### config.mk
export PLATFORM = asap7
export DESIGN_NAME = i8080_bus_ctrl
export DESIGN_NICKNAME = d
export VERILOG_FILES = /design/src/rtl/lcd_pkg.sv /design/src/rtl/bus_sync.sv /design/src/rtl/i8080_bus_ctrl.sv
export SDC_FILE = /design/constraint.sdc
export NUM_CORES = 1
export LEC_CHECK = 0
export ABC_AREA = 1
export BUFFER_PORTS_ARGS = -buffer_cell BUFx2_ASAP7_75t_R
export CELL_PAD_IN_SITES_DETAIL_PLACEMENT = 1
export CELL_PAD_IN_SITES_GLOBAL_PLACEMENT = 1
export CORE_MARGIN = 1
export CORE_UTILIZATION = 52
export CORNER = WC
export CTS_CLUSTER_SIZE = 16
export DETAILED_ROUTE_END_ITERATION = 10
export PLACE_DENSITY_LB_ADDON = 0.2
export SLEW_MARGIN = 25
export SYNTH_ARGS = -nofsm -noshare
export SYNTH_HDL_FRONTEND = slang
export SYNTH_HIERARCHICAL = 1
export SYNTH_MINIMUM_KEEP_SIZE = 0
export SYNTH_SLANG_ARGS = --single-unit
### constraint.sdc
# times in ps, capacitances in fF
create_clock -name CLK -period 870 [get_ports CLK]
set_input_delay 87 -clock CLK [delete_from_list [all_inputs] [get_ports CLK]]
set_output_delay 87 -clock CLK [all_outputs]
set_load 5 [all_outputs]
### src/rtl/lcd_pkg.sv
// Definitions shared by the display write side and the scan-out side:
// DCS command codes, bus controller states and default panel geometry.
package lcd_pkg;

    localparam int unsigned HActDefault = 800;
    localparam int unsigned VActDefault = 480;

    localparam logic [7:0] CmdSoftReset    = 8'h01;
    localparam logic [7:0] CmdDispOff      = 8'h28;
    localparam logic [7:0] CmdDispOn       = 8'h29;
    localparam logic [7:0] CmdMemWrite     = 8'h2C;
    localparam logic [7:0] CmdMemWriteCont = 8'h3C;
    localparam logic [7:0] CmdSetBright    = 8'h51;

    localparam logic [7:0] BlLevelReset = 8'hFF;

    typedef enum logic [1:0] {
        StIdle,
        StParam,
        StMemWr
    } bus_state_e;

endpackage

### src/rtl/bus_sync.sv
// Synchronises the asynchronous i8080 bus pins into the system clock domain and
// flags a write event on a synchronised nWR rising edge while nCS is low.
module bus_sync #(
    parameter int unsigned Stages = 2,
    parameter int unsigned Width  = 8
) (
    input  logic             clk_i,
    input  logic             rst_ni,
    input  logic             ncs_i,
    input  logic             nwr_i,
    input  logic             dc_i,
    input  logic [Width-1:0] d_i,
    output logic             wr_evt_o,
    output logic             dc_o,
    output logic [Width-1:0] d_o
);

    localparam int unsigned BusW = Width + 3;
    // Bus word layout {ncs, nwr, dc, d}; reset to an idle bus so no event fires.
    localparam logic [BusW-1:0] IdleBus = {2'b11, {(Width + 1){1'b0}}};

    logic [BusW-1:0] sync_q [Stages];
    logic            nwr_prev_q;
    logic            ncs_s;
    logic            nwr_s;

    always_ff @(posedge clk_i or negedge rst_ni) begin
        if (!rst_ni) begin
            for (int i = 0; i < Stages; i++) begin
                sync_q[i] <= IdleBus;
            end
            nwr_prev_q <= 1'b1;
        end else begin
            sync_q[0] <= {ncs_i, nwr_i, dc_i, d_i};
            for (int i = 1; i < Stages; i++) begin
                sync_q[i] <= sync_q[i-1];
            end
            nwr_prev_q <= nwr_s;
        end
    end

    always_comb begin
        ncs_s    = sync_q[Stages-1][BusW-1];
        nwr_s    = sync_q[Stages-1][BusW-2];
        dc_o     = sync_q[Stages-1][Width];
        d_o      = sync_q[Stages-1][Width-1:0];
        wr_evt_o = nwr_s & ~nwr_prev_q & ~ncs_s;
    end

endmodule

### src/rtl/i8080_bus_ctrl.sv
// i8080 (DBI type B, 8-bit) write-side controller: decodes DCS commands,
// streams memory-write bytes into the display FIFO and owns backlight state.
module i8080_bus_ctrl
    import lcd_pkg::*;
#(
    parameter int unsigned H_ACT       = HActDefault,
    parameter int unsigned V_ACT       = VActDefault,
    parameter int unsigned SYNC_STAGES = 2
) (
    input  logic       CLK,
    input  logic       nRST,
    input  logic       I_nCS,
    input  logic       I_nWR,
    input  logic       I_DC,
    input  logic [7:0] I_D,
    input  logic       FIFO_Full,
    output logic       FIFO_WE,
    output logic [7:0] FIFO_DI,
    output logic       LCD_BL,
    output logic [7:0] BL_Level,
    output logic       FrameStart,
    output logic       Overflow,
    output logic       Busy
);

    localparam int unsigned FrameBytes = 2 * H_ACT * V_ACT;
    localparam int unsigned CntW       = $clog2(FrameBytes + 1);
    localparam logic [CntW-1:0] CntMax = CntW'(FrameBytes);

    logic       wr_evt;
    logic       wr_dc;
    logic [7:0] wr_data;

    bus_state_e      state_q, state_d;
    logic [CntW-1:0] cnt_q, cnt_d;
    logic            ovf_q, ovf_d;
    logic [7:0]      bl_level_q, bl_level_d;
    logic            disp_on_q, disp_on_d;
    logic            lcd_bl_q, lcd_bl_d;
    logic            fifo_we_q, fifo_we_d;
    logic [7:0]      fifo_di_q, fifo_di_d;
    logic            frame_start_q, frame_start_d;

    bus_sync #(
        .Stages(SYNC_STAGES),
        .Width (8)
    ) u_bus_sync (
        .clk_i   (CLK),
        .rst_ni  (nRST),
        .ncs_i   (I_nCS),
        .nwr_i   (I_nWR),
        .dc_i    (I_DC),
        .d_i     (I_D),
        .wr_evt_o(wr_evt),
        .dc_o    (wr_dc),
        .d_o     (wr_data)
    );

    always_ff @(posedge CLK or negedge nRST) begin
        if (!nRST) begin
            state_q       <= StIdle;
            cnt_q         <= '0;
            ovf_q         <= 1'b0;
            bl_level_q    <= BlLevelReset;
            disp_on_q     <= 1'b0;
            lcd_bl_q      <= 1'b0;
            fifo_we_q     <= 1'b0;
            fifo_di_q     <= 8'h00;
            frame_start_q <= 1'b0;
        end else begin
            state_q       <= state_d;
            cnt_q         <= cnt_d;
            ovf_q         <= ovf_d;
            bl_level_q    <= bl_level_d;
            disp_on_q     <= disp_on_d;
            lcd_bl_q      <= lcd_bl_d;
            fifo_we_q     <= fifo_we_d;
            fifo_di_q     <= fifo_di_d;
            frame_start_q <= frame_start_d;
        end
    end

    always_comb begin
        state_d       = state_q;
        cnt_d         = cnt_q;
        ovf_d         = ovf_q;
        bl_level_d    = bl_level_q;
        disp_on_d     = disp_on_q;
        fifo_we_d     = 1'b0;
        fifo_di_d     = fifo_di_q;
        frame_start_d = 1'b0;

        if (wr_evt && !wr_dc) begin
            // Every command aborts whatever was in progress.
            case (wr_data)
                CmdMemWrite: begin
                    state_d       = StMemWr;
                    cnt_d         = '0;
                    ovf_d         = 1'b0;
                    frame_start_d = 1'b1;
                end
                CmdMemWriteCont: state_d = (cnt_q == CntMax) ? StIdle : StMemWr;
                CmdSetBright:    state_d = StParam;
                CmdDispOff: begin
                    disp_on_d = 1'b0;
                    state_d   = StIdle;
                end
                CmdDispOn: begin
                    disp_on_d = 1'b1;
                    state_d   = StIdle;
                end
                CmdSoftReset: begin
                    state_d    = StIdle;
                    cnt_d      = '0;
                    ovf_d      = 1'b0;
                    bl_level_d = BlLevelReset;
                    disp_on_d  = 1'b0;
                    fifo_di_d  = 8'h00;
                end
                default: state_d = StIdle;
            endcase
        end else if (wr_evt) begin
            case (state_q)
                StParam: begin
                    bl_level_d = wr_data;
                    state_d    = StIdle;
                end
                StMemWr: begin
                    if (!FIFO_Full) begin
                        fifo_we_d = 1'b1;
                        fifo_di_d = wr_data;
                    end else begin
                        ovf_d = 1'b1;
                    end
                    if (cnt_q != CntMax) begin
                        cnt_d = cnt_q + 1'b1;
                    end
                    if (cnt_d == CntMax) begin
                        state_d = StIdle;
                    end
                end
                default: ;
            endcase
        end

        lcd_bl_d = disp_on_d & (bl_level_d != 8'h00);
    end

    always_comb begin
        FIFO_WE    = fifo_we_q;
        FIFO_DI    = fifo_di_q;
        LCD_BL     = lcd_bl_q;
        BL_Level   = bl_level_q;
        FrameStart = frame_start_q;
        Overflow   = ovf_q;
        Busy       = (state_q == StMemWr);
    end

endmodule

Word level (Yosys, flattened, before mapping)
Index checks and enable logic that the tools add are counted.
{"block": "word_totals", "inputBits": 14, "n_memories": 0, "out_inout_bits": 21, "rom_bits": 0, "regBits": 66, "word_cells": 82, "latchBits": 0, "ram_bits": 0}
{"block": "classes", "order_cmp": 0, "n_shift": 0, "n_div": 0, "n_mul": 0, "muxes": 36, "add_sub_neg": 1, "n_bitwise": 5, "n_reduce_logical": 13, "n_eq_ne": 15}
{"cell": "20-bit 2-to-1 mux", "count": 8}
{"cell": "8-bit 2-to-1 mux", "count": 9}
{"cell": "20-bit == test (second input constant)", "count": 2}
{"cell": "8-bit by 6-bit == test with 1-bit output (second input constant)", "count": 4}
{"cell": "20-bit by 1-bit adder with 20-bit output (second input constant)", "count": 1}
{"cell": "20-bit != test (second input constant)", "count": 1}
{"cell": "1-bit 2-to-1 mux", "count": 12}
{"cell": "8-bit by 1-bit == test with 1-bit output (second input constant)", "count": 1}
{"cell": "8-bit by 7-bit == test with 1-bit output (second input constant)", "count": 1}
{"cell": "2-bit 2-to-1 mux", "count": 4}
{"cell": "4-bit AND reduction", "count": 2}
{"cell": "8-bit nonzero test", "count": 1}
{"cell": "2-bit case mux with 3 select lines", "count": 1}
{"cell": "3-bit AND reduction", "count": 2}
{"cell": "2-bit nonzero test", "count": 3}
{"cell": "2-bit by 1-bit != test with 1-bit output (second input constant)", "count": 2}
{"cell": "2-bit case mux with 2 select lines", "count": 1}
{"cell": "2-bit OR reduction", "count": 2}
{"cell": "1-bit bitwise AND", "count": 3}
{"cell": "3-bit by 1-bit != test with 1-bit output (second input constant)", "count": 1}
{"cell": "3-bit nonzero test", "count": 1}
{"cell": "2-bit by 1-bit == test with 1-bit output (second input constant)", "count": 1}
{"cell": "2-bit == test (second input constant)", "count": 1}
{"cell": "2-bit != test (second input constant)", "count": 1}
{"cell": "other kinds (4)", "count": 5}

Depth between registers and ports, before layout
Gate-level depths: netlist of the first run.
{"block": "depth", "word_depth": 10, "ltp_mapped": 13, "mapped_depth_nobuf": 12}

By module
Netlist of the first run, hierarchy kept.
{"module": "i8080_bus_ctrl", "cells_per_inst": 332, "seq_area_each_um2": 16.300, "area_each_um2": 43.244, "n_inst": 1}
{"module": "bus_sync", "cells_per_inst": 55, "seq_area_each_um2": 8.719, "area_each_um2": 10.556, "n_inst": 1}

Least setup slack after synthesis of the first run
Ideal clock, no wire load.
{"block": "synth_path", "kind": "reg2reg", "startpoint": "register cnt_q[1]", "endpoint": "register state_q[1]", "setup_slack_ps": 397.3, "path_stages_with_launch": 11, "arrival_ps": 436.1, "path_cell_list": "DFFASRHQNx1 -> NOR2x2 -> NAND2x2 -> NOR2x2 -> NAND2x2 -> NOR2x2 -> XOR2x2 -> NOR3x1 -> NAND2x1 -> AOI21x1 -> AOI21x1"}
{"block": "synth_between", "elab_chain_len": 8}
{"element": "start, declared", "line": "i8080_bus_ctrl.sv:35", "text": "logic [CntW-1:0] cnt_q, cnt_d;"}
{"element": "start signal, assigned", "line": "i8080_bus_ctrl.sv:72", "text": "cnt_q <= cnt_d;"}
{"element": "20-bit by 1-bit adder with 20-bit output or 20-bit != test (tied branches)", "line": "i8080_bus_ctrl.sv:136, i8080_bus_ctrl.sv:135"}
{"element": "20-bit 2-to-1 mux", "line": "i8080_bus_ctrl.sv:135", "text": "if (cnt_q != CntMax) begin"}
{"element": "20-bit 2-to-1 mux", "line": "i8080_bus_ctrl.sv:123", "text": "case (state_q)"}
{"element": "20-bit 2-to-1 mux", "line": "i8080_bus_ctrl.sv:122", "text": "end else if (wr_evt) begin"}
{"element": "20-bit 2-to-1 mux", "line": "i8080_bus_ctrl.sv:93", "text": "if (wr_evt && !wr_dc) begin"}
{"element": "20-bit == test", "line": "i8080_bus_ctrl.sv:138", "text": "if (cnt_d == CntMax) begin"}
{"element": "3-bit by 1-bit != test with 1-bit output (no line)"}
{"element": "3-bit AND reduction (no line)"}
{"element": "end signal, assigned", "line": "i8080_bus_ctrl.sv:61", "text": "state_q <= StIdle;"}
{"element": "end signal, assigned", "line": "i8080_bus_ctrl.sv:71", "text": "state_q <= state_d;"}
{"element": "end, declared", "line": "i8080_bus_ctrl.sv:34", "text": "bus_state_e state_q, state_d;"}
Several ways; a longest one is shown, not always the timed one. The select of a mux whose other input is x is not followed.
A chain may end at the register's enable or synchronous reset.

Worst setup path after layout of the first run
{"block": "layout_path", "startpoint": "register state_q[0]", "endpoint": "register cnt_q[13]"}
{"block": "layout_between", "elab_chain_len": 3}
{"element": "2-bit == test", "line": "i8080_bus_ctrl.sv:123"}
{"element": "2-bit nonzero test (no line)"}
{"element": "3-bit AND reduction (no line)"}
No other way between the ends.

==> results of run 1 <==
-- metal layers --
metal / share of wire / up-vias
M1: - / 1334
M2: 0.39 / 2004
M3: 0.52 / 178
M4: 0.066 / 28
M5: 0.022 / 0
M6: 0 / 0
M7: 0 / -
-- kinds of logic after synthesis --
logic type	Yosys count	share of synthesized area
and+or+nand+nor	147	0.2859
other	2	0.001626
DFF	66	0.4650
xor gates and xnor gates	5	0.01491
AOI/OAI and AO/OA	61	0.1247
buffers and inverters	106	0.1079
-- flip-flops by register name, summed over array words and instances (netlist names) --
register and count:
cnt_q 20, u_bus_sync/sync_q 11, BL_Level 8, FIFO_DI 8, u_bus_sync/d_o 8, state_q 2, FIFO_WE 1, FrameStart 1
LCD_BL 1, Overflow 1, disp_on_q 1, u_bus_sync/dc_o 1, u_bus_sync/ncs_s 1, u_bus_sync/nwr_prev_q 1, u_bus_sync/nwr_s 1
-- area by class of cell --
type / instances / area (µm²)
Clock buffer: 11 / 1.035
Clock inverter: 5 / 0.4374
Fill cell: 774 / 38.59
Inverter: 82 / 3.689
Multi-Input combinational cell: 213 / 22.89
Sequential cell: 66 / 25.02
Tap cell: 74 / 2.158
Tie cell: 66 / 2.887
Timing Repair Buffer: 57 / 4.170
-- layout by cell type (no fill, tap or decap), types with 6 or more instances in the layout --
cell	Yosys	routed
OAI21x1_ASAP7_75t_R	9	9
NAND3x1_ASAP7_75t_R	8	8
NOR2x2_ASAP7_75t_R	8	8
NAND2x1_ASAP7_75t_R	31	31
NOR3x1_ASAP7_75t_R	8	8
OAI22x1_ASAP7_75t_R	7	7
TIEHIx1_ASAP7_75t_R	2	66
AOI21x1_ASAP7_75t_R	14	14
NOR2x1_ASAP7_75t_R	46	46
DFFASRHQNx1_ASAP7_75t_R	66	66
AND2x2_ASAP7_75t_R	23	23
AO21x1_ASAP7_75t_R	21	21
AND3x1_ASAP7_75t_R	6	6
INVx1_ASAP7_75t_R	78	78
BUFx2_ASAP7_75t_R	18	65
AO32x1_ASAP7_75t_R	8	8
-- report_power, final --
part | switching [mW] | internal [mW] | total, mW | leakage, nW
Sequential | 0.00554 | 0.0596 | 0.0653 | 141
Clock | 0.0266 | 0.0174 | 0.0441 | 23.1
Combinational | 0.0296 | 0.0166 | 0.0467 | 432
-- worst min-delay path by stage --
stage | start | endpoint | slack, ps | cells past startpoint
finish | nRST | u_bus_sync/sync_q[18] | 7 | 1
global route | nRST | u_bus_sync/sync_q[18] | 8 | 1
CTS | I_D[2] | u_bus_sync/sync_q[13] | 2 | 2
detailed placement | u_bus_sync/sync_q[16] | u_bus_sync/d_o[5] | 69 | 1
global placement | u_bus_sync/sync_q[20] | u_bus_sync/nwr_s | 67 | 1
floorplan | nRST | BL_Level[0] | 44 | 0
-- per-stage QoR --
stage	hold slack [ps]	instances	utilization	power [mW]
after floorplan	44.16	451	-	0.1067
after global placement	67.37	536	0.5869	0.1113
after detailed placement	69.02	536	0.5869	0.1120
after CTS	2.193	563	0.6095	0.1556
after global routing	8.425	574	0.6174	0.1615
final	7.282	574	0.6174	0.1560
-- what timing repair did --
action,4_1_cts,5_1_grt
hold endpoints to repair,11,11
setup buffers,0,0
hold buffers,11,11
==> run summary, run 1 <==
GLOBAL ROUTE
---------------------------------------------------------------------------------
Overall fraction of global-route tracks in use                            0.09010
Global-route wire length before repair                                   1.699 mm
Routing usage on M3                                                        0.1822
Most Crowded Layer GR                                                          M2
M4 demand-to-capacity share in global routing                             0.02058
Grt M2 use                                                                 0.2116
Total grt overflow                                                              0
Vias in the first global route                                              3,381
Maximum number of pins on one net before global-route repair                   45

STATUS
---------------------------------------------------------------------------------
Status                                                               finished clean

FINISH
---------------------------------------------------------------------------------
Diodes inserted                                                                 0
Number of nets in the layout                                                  509
Non-Filler Cell Area, Final                                             62.29 µm²
Layout overhead on the synthesized area                                    15.77%
Share of cells above drive strength 1                                      0.2480

CRITICAL PATH
---------------------------------------------------------------------------------
Crit-path most repeated cell                                         INVx1_ASAP7_75t_R
Crit-path max cell delay                                                   115 ps
Levels on crit path                                                             7
CP delay by family, top                                              simple AND/OR/NAND/NOR gates
Critical path arrival                                                      721 ps
Worst R2R Path Depth                                                            7
Cell with the largest stage delay on the worst path                  NAND2x1_ASAP7_75t_R
Highest fanout seen on the critical path                                       12
Worst R2R End                                                           cnt_q[13]
Type of the worst setup path                                              reg2reg
Worst path bufs/invs                                                            3
Required time of the critical path                                         963 ps
Critical path launch point type                                          register
Reg2reg setup slack                                                        242 ps
Crit path capture type                                                   register
Launching point of the worst reg2reg path                              state_q[0]
Launching instance or port of the critical path                        state_q[0]
Cell chain of the critical path                                      INVx1 -> NOR2x1 -> AND3x1 -> INVx2 -> NAND2x1 -> INVx1 -> AO21x1
Capturing instance or port of the critical path                         cnt_q[13]

FLOORPLAN
---------------------------------------------------------------------------------
Starting Density                                                           0.5333
Core area                                                               100.9 µm²
Boundary pin count                                                             35
X dimension of the die                                                   12.17 µm
Die area                                                                148.1 µm²
Site Rows                                                                      37
Die Ht                                                                   12.17 µm

STA
---------------------------------------------------------------------------------
Final hold viol count                                                           0
Max Clock Freq                                                          1.593 GHz
Max Clock Skew                                                           10.85 ps
Transition time at the pin with the least slew margin                    222.3 ps
Total negative slack for setup checks                                        0 ps
Tightest slew margin relative to the limit                                 0.3052
Setup repair after global routing missed its margin                            no
Post-layout minimum cycle time                                           627.8 ps
Count of endpoints failing setup in the final report                            0
Worst-case setup margin in the final layout                              242.2 ps
Count of final max-slew check failures                                          0
Final period utilization                                                   0.7217

JOB
---------------------------------------------------------------------------------
Max-capacitance violation count                                                 0

POWER AND IR DROP
---------------------------------------------------------------------------------
Maximum vdd drop                                                      0.0007716 V
Pwr Density                                                           2505 mW/mm²
Leakage component of the power                                           596.0 nW

DETAILED ROUTING
---------------------------------------------------------------------------------
M3 WL post-DR                                                              553 µm
Vias after detailed routing                                                 3,544
Overall routed net length                                                1.069 mm
Residual DRC                                                                    0
Total length of routed M4 wires                                             71 µm
Detail-routed net length per standard cell                               1.862 µm
M2 Routed Length                                                           419 µm
DR iter-0 viols                                                                59
Antenna-violating nets left                                                     0
Initial DRT Pass Iterations                                                     3
Mean number of vias per cell                                                6.174

SYNTHESIS
---------------------------------------------------------------------------------
Number of synthesized register bits                                            66
Cell types with the largest area share after synthesis               DFFASRHQNx1_ASAP7_75t_R 47%, NOR2x1_ASAP7_75t_R 7.5%, INVx1_ASAP7_75t_R 6.3%
Yosys warnings                                                                 33
Number of library cell types mapped by synthesis                               34
Avg Inst Size Synth                                                    0.1390 µm²
Cell type with the highest aggregate area in the netlist             DFFASRHQNx1_ASAP7_75t_R
Sequential cell area fraction in the yosys report                          0.4650
Portion of synthesized cell area occupied by the leading cell type         0.4650
Summed instance area of the synthesized netlist                         53.80 µm²
Cell types with the highest counts after synthesis                   78 x INVx1_ASAP7_75t_R, 66 x DFFASRHQNx1_ASAP7_75t_R, 46 x NOR2x1_ASAP7_75t_R
Top_reg_cell synth                                                   DFFASRHQNx1_ASAP7_75t_R
Top-count cell post-synth                                            INVx1_ASAP7_75t_R
Async set-or-reset flop fraction in the synthesized netlist                 1.000
Number of instances in the synthesized netlist                                387

CTS
---------------------------------------------------------------------------------
Clock slew at reported path FFs                                             57 ps
CTS HTree Levels                                                                3
Clock network latency to the later pin of the worst-skew pair               99 ps
Clock tree root buffer cell                                          BUFx2_ASAP7_75t_R
# resized after CTS                                                             0
Clock tree from TritonCTS                                                    done
Maximum clock path buffer count                                                 2
Count of clock tree sinks                                                      66
Number of buffers added by the clock tree synthesis step                        9

PLACE
---------------------------------------------------------------------------------
Port bufs                                                                      34
Half-perimeter wire length after detailed placement                      788.9 µm
Pre-CTS worst setup slack                                                253.2 ps
Post-detailed-placement cell area                                       59.21 µm²
Final Wtd Congestion                                                       0.5416

HOLD PATH
---------------------------------------------------------------------------------
Hold WC Path Type                                                        in2async

Note: power is estimated with default switching activity, not from simulation.
==> run 2: changes to the inputs <==
--- a/config.mk
+++ b/config.mk
@@ -10,7 +10,7 @@
 export CELL_PAD_IN_SITES_DETAIL_PLACEMENT = 1
 export CELL_PAD_IN_SITES_GLOBAL_PLACEMENT = 1
 export CORE_MARGIN = 1
-export CORE_UTILIZATION = 52
+export CORE_UTILIZATION = 49
 export CORNER = WC
 export CTS_CLUSTER_SIZE = 16
 export DETAILED_ROUTE_END_ITERATION = 10
==> constraint.sdc (replaced) <==
# times in ps, capacitances in fF
create_clock -name CLK -period 621 [get_ports CLK]
set_input_delay 62.1 -clock CLK [delete_from_list [all_inputs] [get_ports CLK]]
set_output_delay 62.1 -clock CLK [all_outputs]
set_load 5 [all_outputs]
==> run 2 against run 1 <==
The run now ends with hold timing unresolved. Utilization is 2.4 points lower. Die area is 5.1% higher. First-iteration DRC count shrank 17%. Critical path type unchanged. Critical endpoint is now state_q[1]. Highest routed layer unchanged.
==> run summary, run 2 (synthesized netlist as in run 1, its figures left out) <==
STATUS
--------------------------------------------------------------------------------
Status                                                              finished, violations left
Violated checks                                                      hold timing

POWER AND IR DROP
--------------------------------------------------------------------------------
Leakage component of the power                                          613.8 nW
Net switching power                                                     87.87 µW
Internal power component                                                129.4 µW
Overall power consumption                                               217.9 µW
Fraction of power consumed by combinational cells                          0.304
Clk network pwr share                                                      0.277
Portion of total power attributed to sequential cells                      0.419
Pwr Density                                                          3432 mW/mm²
Switching portion of total power                                          0.4033
Maximum vdd drop                                                      0.001432 V

PLACE
--------------------------------------------------------------------------------
Final Wtd Congestion                                                      0.5413
Port bufs                                                                     34
Half-perimeter wire length after detailed placement                     762.8 µm
Post-detailed-placement cell area                                      59.56 µm²

DETAILED ROUTING
--------------------------------------------------------------------------------
Residual DRC                                                                   0
Initial DRT Pass Iterations                                                    4
DR iter-0 viols                                                               49
Vias after detailed routing                                                3,540
Overall routed net length                                               1.062 mm
Antenna-violating nets left                                                    0
Mean number of vias per cell                                               5.980
Detail-routed net length per standard cell                              1.794 µm

STA
--------------------------------------------------------------------------------
Post-layout minimum cycle time                                          513.3 ps
Transition time at the pin with the least slew margin                   210.0 ps
Tightest slew margin relative to the limit                                0.3439
Worst slack on hold paths                                              -1.595 ps
Count of final max-slew check failures                                         0
Final period utilization                                                  0.8265
Final hold viol count                                                          1
Count of endpoints failing setup in the final report                           0
Setup repair after global routing missed its margin                           no
Total negative slack for setup checks                                       0 ps
Max Clock Skew                                                          9.317 ps
Max Clock Freq                                                         1.948 GHz

CTS
--------------------------------------------------------------------------------
Clock slew at reported path FFs                                            58 ps
Cts hold-fix bufs                                                             24
# resized after CTS                                                            0
Number of buffers added by the clock tree synthesis step                       9
CTS HTree Levels                                                               3
Post-CTS setup buffer count                                                    0
Maximum clock path buffer count                                                2
Clock network latency to the later pin of the worst-skew pair             100 ps
Clock tree root buffer cell                                         BUFx2_ASAP7_75t_R
Count of clock tree sinks                                                     66
Clock tree from TritonCTS                                                   done

CRITICAL PATH
--------------------------------------------------------------------------------
Required time of the critical path                                        701 ps
Worst R2R Path Depth                                                          10
Reg2reg setup slack                                                       108 ps
Crit path capture type                                                  register
Highest fanout seen on the critical path                                       7
Critical path launch point type                                         register
Capturing instance or port of the critical path                       state_q[1]
Type of the worst setup path                                             reg2reg
Worst R2R End                                                         state_q[1]
Launching instance or port of the critical path                         cnt_q[0]
Critical path arrival                                                     593 ps
Launching point of the worst reg2reg path                               cnt_q[0]

FINISH
--------------------------------------------------------------------------------
Fraction of the core area covered by cells at the end of the flow         0.5938
Number of nets in the layout                                                 525
Leading cell type in the layout, fill and taps excluded             BUFx2_ASAP7_75t_R
Diodes inserted                                                                0
Register name with the most flops                                          cnt_q
Non-Filler Cell Area, Final                                            63.50 µm²
Layout overhead on the synthesized area                                   18.02%
Leading cell types in the layout, fill and taps excluded            81 x BUFx2_ASAP7_75t_R, 78 x INVx1_ASAP7_75t_R, 66 x DFFASRHQNx1_ASAP7_75t_R, 66 x TIEHIx1_ASAP7_75t_R, 46 x NOR2x1_ASAP7_75t_R
Regs by FF count                                                    cnt_q: 20 flops, u_bus_sync/sync_q: 11 flops
Share of cells above drive strength 1                                     0.2713
Number of flip-flops under the largest register name                          20

GLOBAL ROUTE
--------------------------------------------------------------------------------
Total grt overflow                                                             0
Maximum number of pins on one net before global-route repair                  41
Overall fraction of global-route tracks in use                           0.08926
Vias in the first global route                                             3,477
Global-route wire length before repair                                  1.748 mm

FLOORPLAN
--------------------------------------------------------------------------------
X dimension of the die                                                  12.48 µm
Core area                                                              106.9 µm²
Starting Density                                                          0.5031
Boundary pin count                                                            35
Die area                                                               155.7 µm²
Site Rows                                                                     38
Die Ht                                                                  12.48 µm

JOB
--------------------------------------------------------------------------------
Max-capacitance violation count                                                0

HOLD PATH
--------------------------------------------------------------------------------
Hold WC Path Type                                                       in2async

[run 2: how the worst min path moves through the flow]
| stage | startpoint | to | slack (ps) | depth (start not counted) |
|---|---|---|---|---|
| finish | nRST | u_bus_sync/sync_q[18] | -2 | 2 |
| global route | nRST | u_bus_sync/sync_q[18] | -0.2 | 2 |
| CTS | I_nWR | u_bus_sync/sync_q[20] | 3 | 3 |
| detailed placement | u_bus_sync/sync_q[18] | u_bus_sync/d_o[7] | 68 | 1 |
| global placement | u_bus_sync/sync_q[12] | u_bus_sync/d_o[1] | 67 | 1 |
| floorplan | nRST | BL_Level[0] | 19 | 0 |
[run 2: power by group through the flow]
| stage | registers [mW] | logic, mW | clock network (mW) |
|---|---|---|---|
| after global routing | 0.0920 | 0.0697 | 0.0647 |
| after global placement | 0.0933 | 0.0626 | 0 |
| after CTS | 0.0913 | 0.0653 | 0.0608 |
| after detailed placement | 0.0937 | 0.0632 | 0 |
| after floorplan | 0.0912 | 0.0580 | 0 |
| final | 0.0913 | 0.0662 | 0.0604 |
[run 2: routing by layer]
| layer | GRT usage | part of all wire | routed length, µm | up-vias |
|---|---|---|---|---|
| M4 | 0.02120 | 0.067 | 71 | 30 |
| M5 | 0.03086 | 0.029 | 31 | 0 |
| M7 | 0 | 0 | 0 | - |
| M6 | 0 | 0 | 0 | 0 |
| M3 | 0.1754 | 0.50 | 526 | 154 |
| M2 | 0.2117 | 0.41 | 433 | 1990 |
| M1 | - | - | - | 1366 |
[run 2: final cells by class]
type / count / area, µm²
Clock inverter: 5 / 0.4520
Fill cell: 810 / 43.43
Timing Repair Buffer: 73 / 5.409
Multi-Input combinational cell: 213 / 22.89
Clock buffer: 11 / 0.9331
Inverter: 82 / 3.689
Tap cell: 76 / 2.216
Sequential cell: 66 / 25.02
Tie cell: 66 / 2.887
[run 2: worst max-delay path, stage by stage (launching register included)]
cell and delay (ps):
DFFASRHQNx1_ASAP7_75t_R 139, NOR2x2_ASAP7_75t_R 70, NAND2x2_ASAP7_75t_R 49, NOR2x2_ASAP7_75t_R 34, NAND2x2_ASAP7_75t_R 29, NOR2x2_ASAP7_75t_R 26, XOR2x2_ASAP7_75t_R 58, NOR3x1_ASAP7_75t_R 24
NAND2x1_ASAP7_75t_R 26, AOI21x1_ASAP7_75t_R 18, AOI21x1_ASAP7_75t_R 19
[run 2: through the flow]
stage / setup WS (ps) / hold slack (ps) / std cells
2_1_floorplan: 148.3 / 19.26 / 451
3_3_place_gp: 121.8 / 67.24 / 541
3_5_place_dp: 109.6 / 68.26 / 541
4_1_cts: 108.1 / 3.320 / 581
5_1_grt: 87.42 / -0.1636 / 592
6_report: 107.7 / -1.595 / 592
==> run 3: changes to the inputs <==
--- a/config.mk
+++ b/config.mk
@@ -10,7 +10,7 @@
 export CELL_PAD_IN_SITES_DETAIL_PLACEMENT = 1
 export CELL_PAD_IN_SITES_GLOBAL_PLACEMENT = 1
 export CORE_MARGIN = 1
-export CORE_UTILIZATION = 49
+export CORE_UTILIZATION = 44
 export CORNER = WC
 export CTS_CLUSTER_SIZE = 16
 export DETAILED_ROUTE_END_ITERATION = 10
==> constraint.sdc (replaced) <==
# times in ps, capacitances in fF
create_clock -name CLK -period 420 [get_ports CLK]
set_input_delay 42 -clock CLK [delete_from_list [all_inputs] [get_ports CLK]]
set_output_delay 42 -clock CLK [all_outputs]
set_load 5 [all_outputs]
==> run 3 against run 2 <==
The flow finishes with violations (setup timing). Clock power rose by 75%. Global-route usage increased by 0.84 points. Hold slack better by 6.4 ps. Utilization is 1.8 points higher. Fmax grew 14%. Via count is 14% higher. Power is 63% higher. Critical path depth grew 1. Sequential cell count unchanged. Sequential share of layout area shrank 5.0 points. Setup slack got worse by 140 ps. Critical endpoint unchanged.
==> run summary, run 3 (synthesized netlist as in run 1, its figures left out) <==
STATUS
--------------------------------------------------------------------------------
Status                                                              finished, violations left
Violated checks                                                     setup timing

POWER AND IR DROP
--------------------------------------------------------------------------------
Pwr Density                                                          4867 mW/mm²
Overall power consumption                                               354.2 µW
Internal power component                                                214.3 µW
Maximum vdd drop                                                      0.002672 V
Portion of total power attributed to sequential cells                      0.374
Net switching power                                                     139.0 µW
Clk network pwr share                                                      0.300
Switching portion of total power                                          0.3925
Leakage component of the power                                          838.6 nW
Fraction of power consumed by combinational cells                          0.327

CTS
--------------------------------------------------------------------------------
Number of buffers added by the clock tree synthesis step                       9
Clock tree from TritonCTS                                                   done
Clock slew at reported path FFs                                            36 ps
Maximum clock path buffer count                                                2
Count of clock tree sinks                                                     66
Clock network latency to the later pin of the worst-skew pair              94 ps
Clock tree root buffer cell                                         BUFx4_ASAP7_75t_R
CTS HTree Levels                                                               3

FINISH
--------------------------------------------------------------------------------
Number of filler instances in the final layout                               921
Footprint of the flip-flops and latches                                25.02 µm²
Fraction of the core area covered by cells at the end of the flow         0.6116
Diodes inserted                                                                0
Share of cells above drive strength 1                                     0.4000
Number of flip-flops under the largest register name                          20
Combined area of the multi-input logic cells                           23.78 µm²
Register name with the most flops                                          cnt_q
Regs by FF count                                                    cnt_q: 20 flops, u_bus_sync/sync_q: 11 flops
Non-filler cells, final                                                      685
Leading cell types in the layout, fill and taps excluded            136 x BUFx2_ASAP7_75t_R, 74 x INVx1_ASAP7_75t_R, 66 x DFFASRHQNx1_ASAP7_75t_R, 66 x TIEHIx1_ASAP7_75t_R, 41 x NOR2x1_ASAP7_75t_R
Layout overhead on the synthesized area                                   35.26%
Number of nets in the layout                                                 614
Leading cell type in the layout, fill and taps excluded             BUFx2_ASAP7_75t_R

STA
--------------------------------------------------------------------------------
Final hold viol count                                                          0
Max Clock Freq                                                         2.212 GHz
Post-layout minimum cycle time                                          452.2 ps
Count of endpoints failing setup in the final report                          17
Max Clock Skew                                                          7.542 ps
Transition time at the pin with the least slew margin                   115.1 ps
Final period utilization                                                   1.077
Tightest slew margin relative to the limit                                0.6402
Worst-case setup margin in the final layout                            -32.15 ps
Setup repair after global routing missed its margin                          yes
Count of final max-slew check failures                                         0

CRITICAL PATH
--------------------------------------------------------------------------------
Crit-path max cell delay                                                  106 ps
Critical path arrival                                                     515 ps
Crit path capture type                                                  register
Cell chain of the critical path                                     NOR2x2 -> BUFx6f -> XOR2x2 -> NOR2x1 -> NAND3x1 -> NOR2x1 -> NAND2x1 -> NOR3x1 -> NAND2x1 -> AOI21x1 -> AOI21x1
Critical path launch point type                                         register
Launching instance or port of the critical path                         cnt_q[0]
Launching point of the worst reg2reg path                               cnt_q[0]
Reg2reg setup slack                                                       -32 ps
CP delay by family, top                                             simple AND/OR/NAND/NOR gates
Worst path bufs/invs                                                           1
Cell with the largest stage delay on the worst path                 DFFASRHQNx1_ASAP7_75t_R
Type of the worst setup path                                             reg2reg
Required time of the critical path                                        483 ps
Highest fanout seen on the critical path                                       5

FLOORPLAN
--------------------------------------------------------------------------------
Boundary pin count                                                            35
Core area                                                              119.0 µm²
Die Ht                                                                  13.06 µm
Starting Density                                                          0.4522
Site Rows                                                                     40
X dimension of the die                                                  13.06 µm
Die area                                                               170.5 µm²

DETAILED ROUTING
--------------------------------------------------------------------------------
Total length of routed M4 wires                                           102 µm
Vias after detailed routing                                                4,024
M2 Routed Length                                                          478 µm
Antenna-violating nets left                                                    0
DR iter-0 viols                                                               76
Residual DRC                                                                   0
Detail-routed net length per standard cell                              1.860 µm
M3 WL post-DR                                                             656 µm
Overall routed net length                                               1.274 mm
Initial DRT Pass Iterations                                                    4
Mean number of vias per cell                                               5.874

JOB
--------------------------------------------------------------------------------
Max-capacitance violation count                                                0

HOLD PATH
--------------------------------------------------------------------------------
Hold WC Path Type                                                         in2reg
HP Start                                                               FIFO_Full

GLOBAL ROUTE
--------------------------------------------------------------------------------
Total grt overflow                                                             0
Overall fraction of global-route tracks in use                           0.09766
Vias in the first global route                                             3,943
Global-route wire length before repair                                  2.026 mm
Maximum number of pins on one net before global-route repair                  19

PLACE
--------------------------------------------------------------------------------
Port bufs                                                                     34
Final Wtd Congestion                                                      0.5535
Pre-CTS worst setup slack                                              -39.01 ps
Half-perimeter wire length after detailed placement                     863.3 µm
Placed cells                                                                 621

## run 3: changes by cell type in the layout (fill, tap and decap cells not counted), sizes merged
cell,change
BUF,+88
CKINVDC,+1
## run 3: layer usage
metal	global-route usage	part of all wire	up-vias
M1	-	-	1543
M2	0.2139	0.38	2232
M3	0.2064	0.51	203
M4	0.02119	0.080	46
M5	0.03516	0.029	0
M6	0	0	0
M7	0	0	-
## run 3: worst min-delay path: cells and delay by family
family                 cells  cell delay [ps]
and+or+nand+nor            1               15
AOI/OAI and AO/OA          1               12
buffers and inverters      2               55
## run 3: cell type report
cell class | instances | share of cell area
multi-input cells | 213 | 0.3268
tie cells | 66 | 0.03967
inverters | 82 | 0.05149
clock buffers | 10 | 0.01543
repair buffers | 162 | 0.1799
well taps | 80 | 0.03206
flip-flops and latches | 66 | 0.3438
clock inverters | 6 | 0.01082
## run 3: timing repair
item / 4_1_cts / 5_1_grt
endpoints found under the setup margin: 25 / 22
setup buffers: 4 / 4
pin swaps: 23 / 21
hold buffers: 37 / 0
endpoints found under the hold margin: 25 / 0
resized for setup: 22 / 10
gates cloned: 3 / 0
## run 3: path summary, 6_finish.rpt
check                               endpoint  depth (start not counted)
min reg2reg                u_bus_sync/d_o[0]                          1
min                                 Overflow                          4
max                               state_q[1]                         11
max reg2reg                       state_q[1]                         11
min in group asynchronous   u_bus_sync/ncs_s                          4
max in group asynchronous        BL_Level[4]                          4
## run 3: metrics by stage
| step | area, µm² | TNS, ps | hold slack [ps] |
|---|---|---|---|
| 2_1_floorplan | 56.91 | -144.4 | -0.8424 |
| 3_3_place_gp | 65.68 | -34.49 | 48.72 |
| 3_5_place_dp | 66.18 | -111.1 | 48.93 |
| 4_1_cts | 72.16 | -125.3 | 3.701 |
| 5_1_grt | 72.77 | -477.6 | 2.344 |
| 6_report | 72.77 | -251.4 | 4.778 |
## run 3: power groups by stage
stage / combinational [mW] / clock, mW / sequential (mW)
after floorplan: 0.0859 / 0 / 0.135
after global placement: 0.104 / 0 / 0.135
after detailed placement: 0.107 / 0 / 0.135
after CTS: 0.114 / 0.106 / 0.132
after global routing: 0.121 / 0.111 / 0.133
final: 0.116 / 0.106 / 0.132
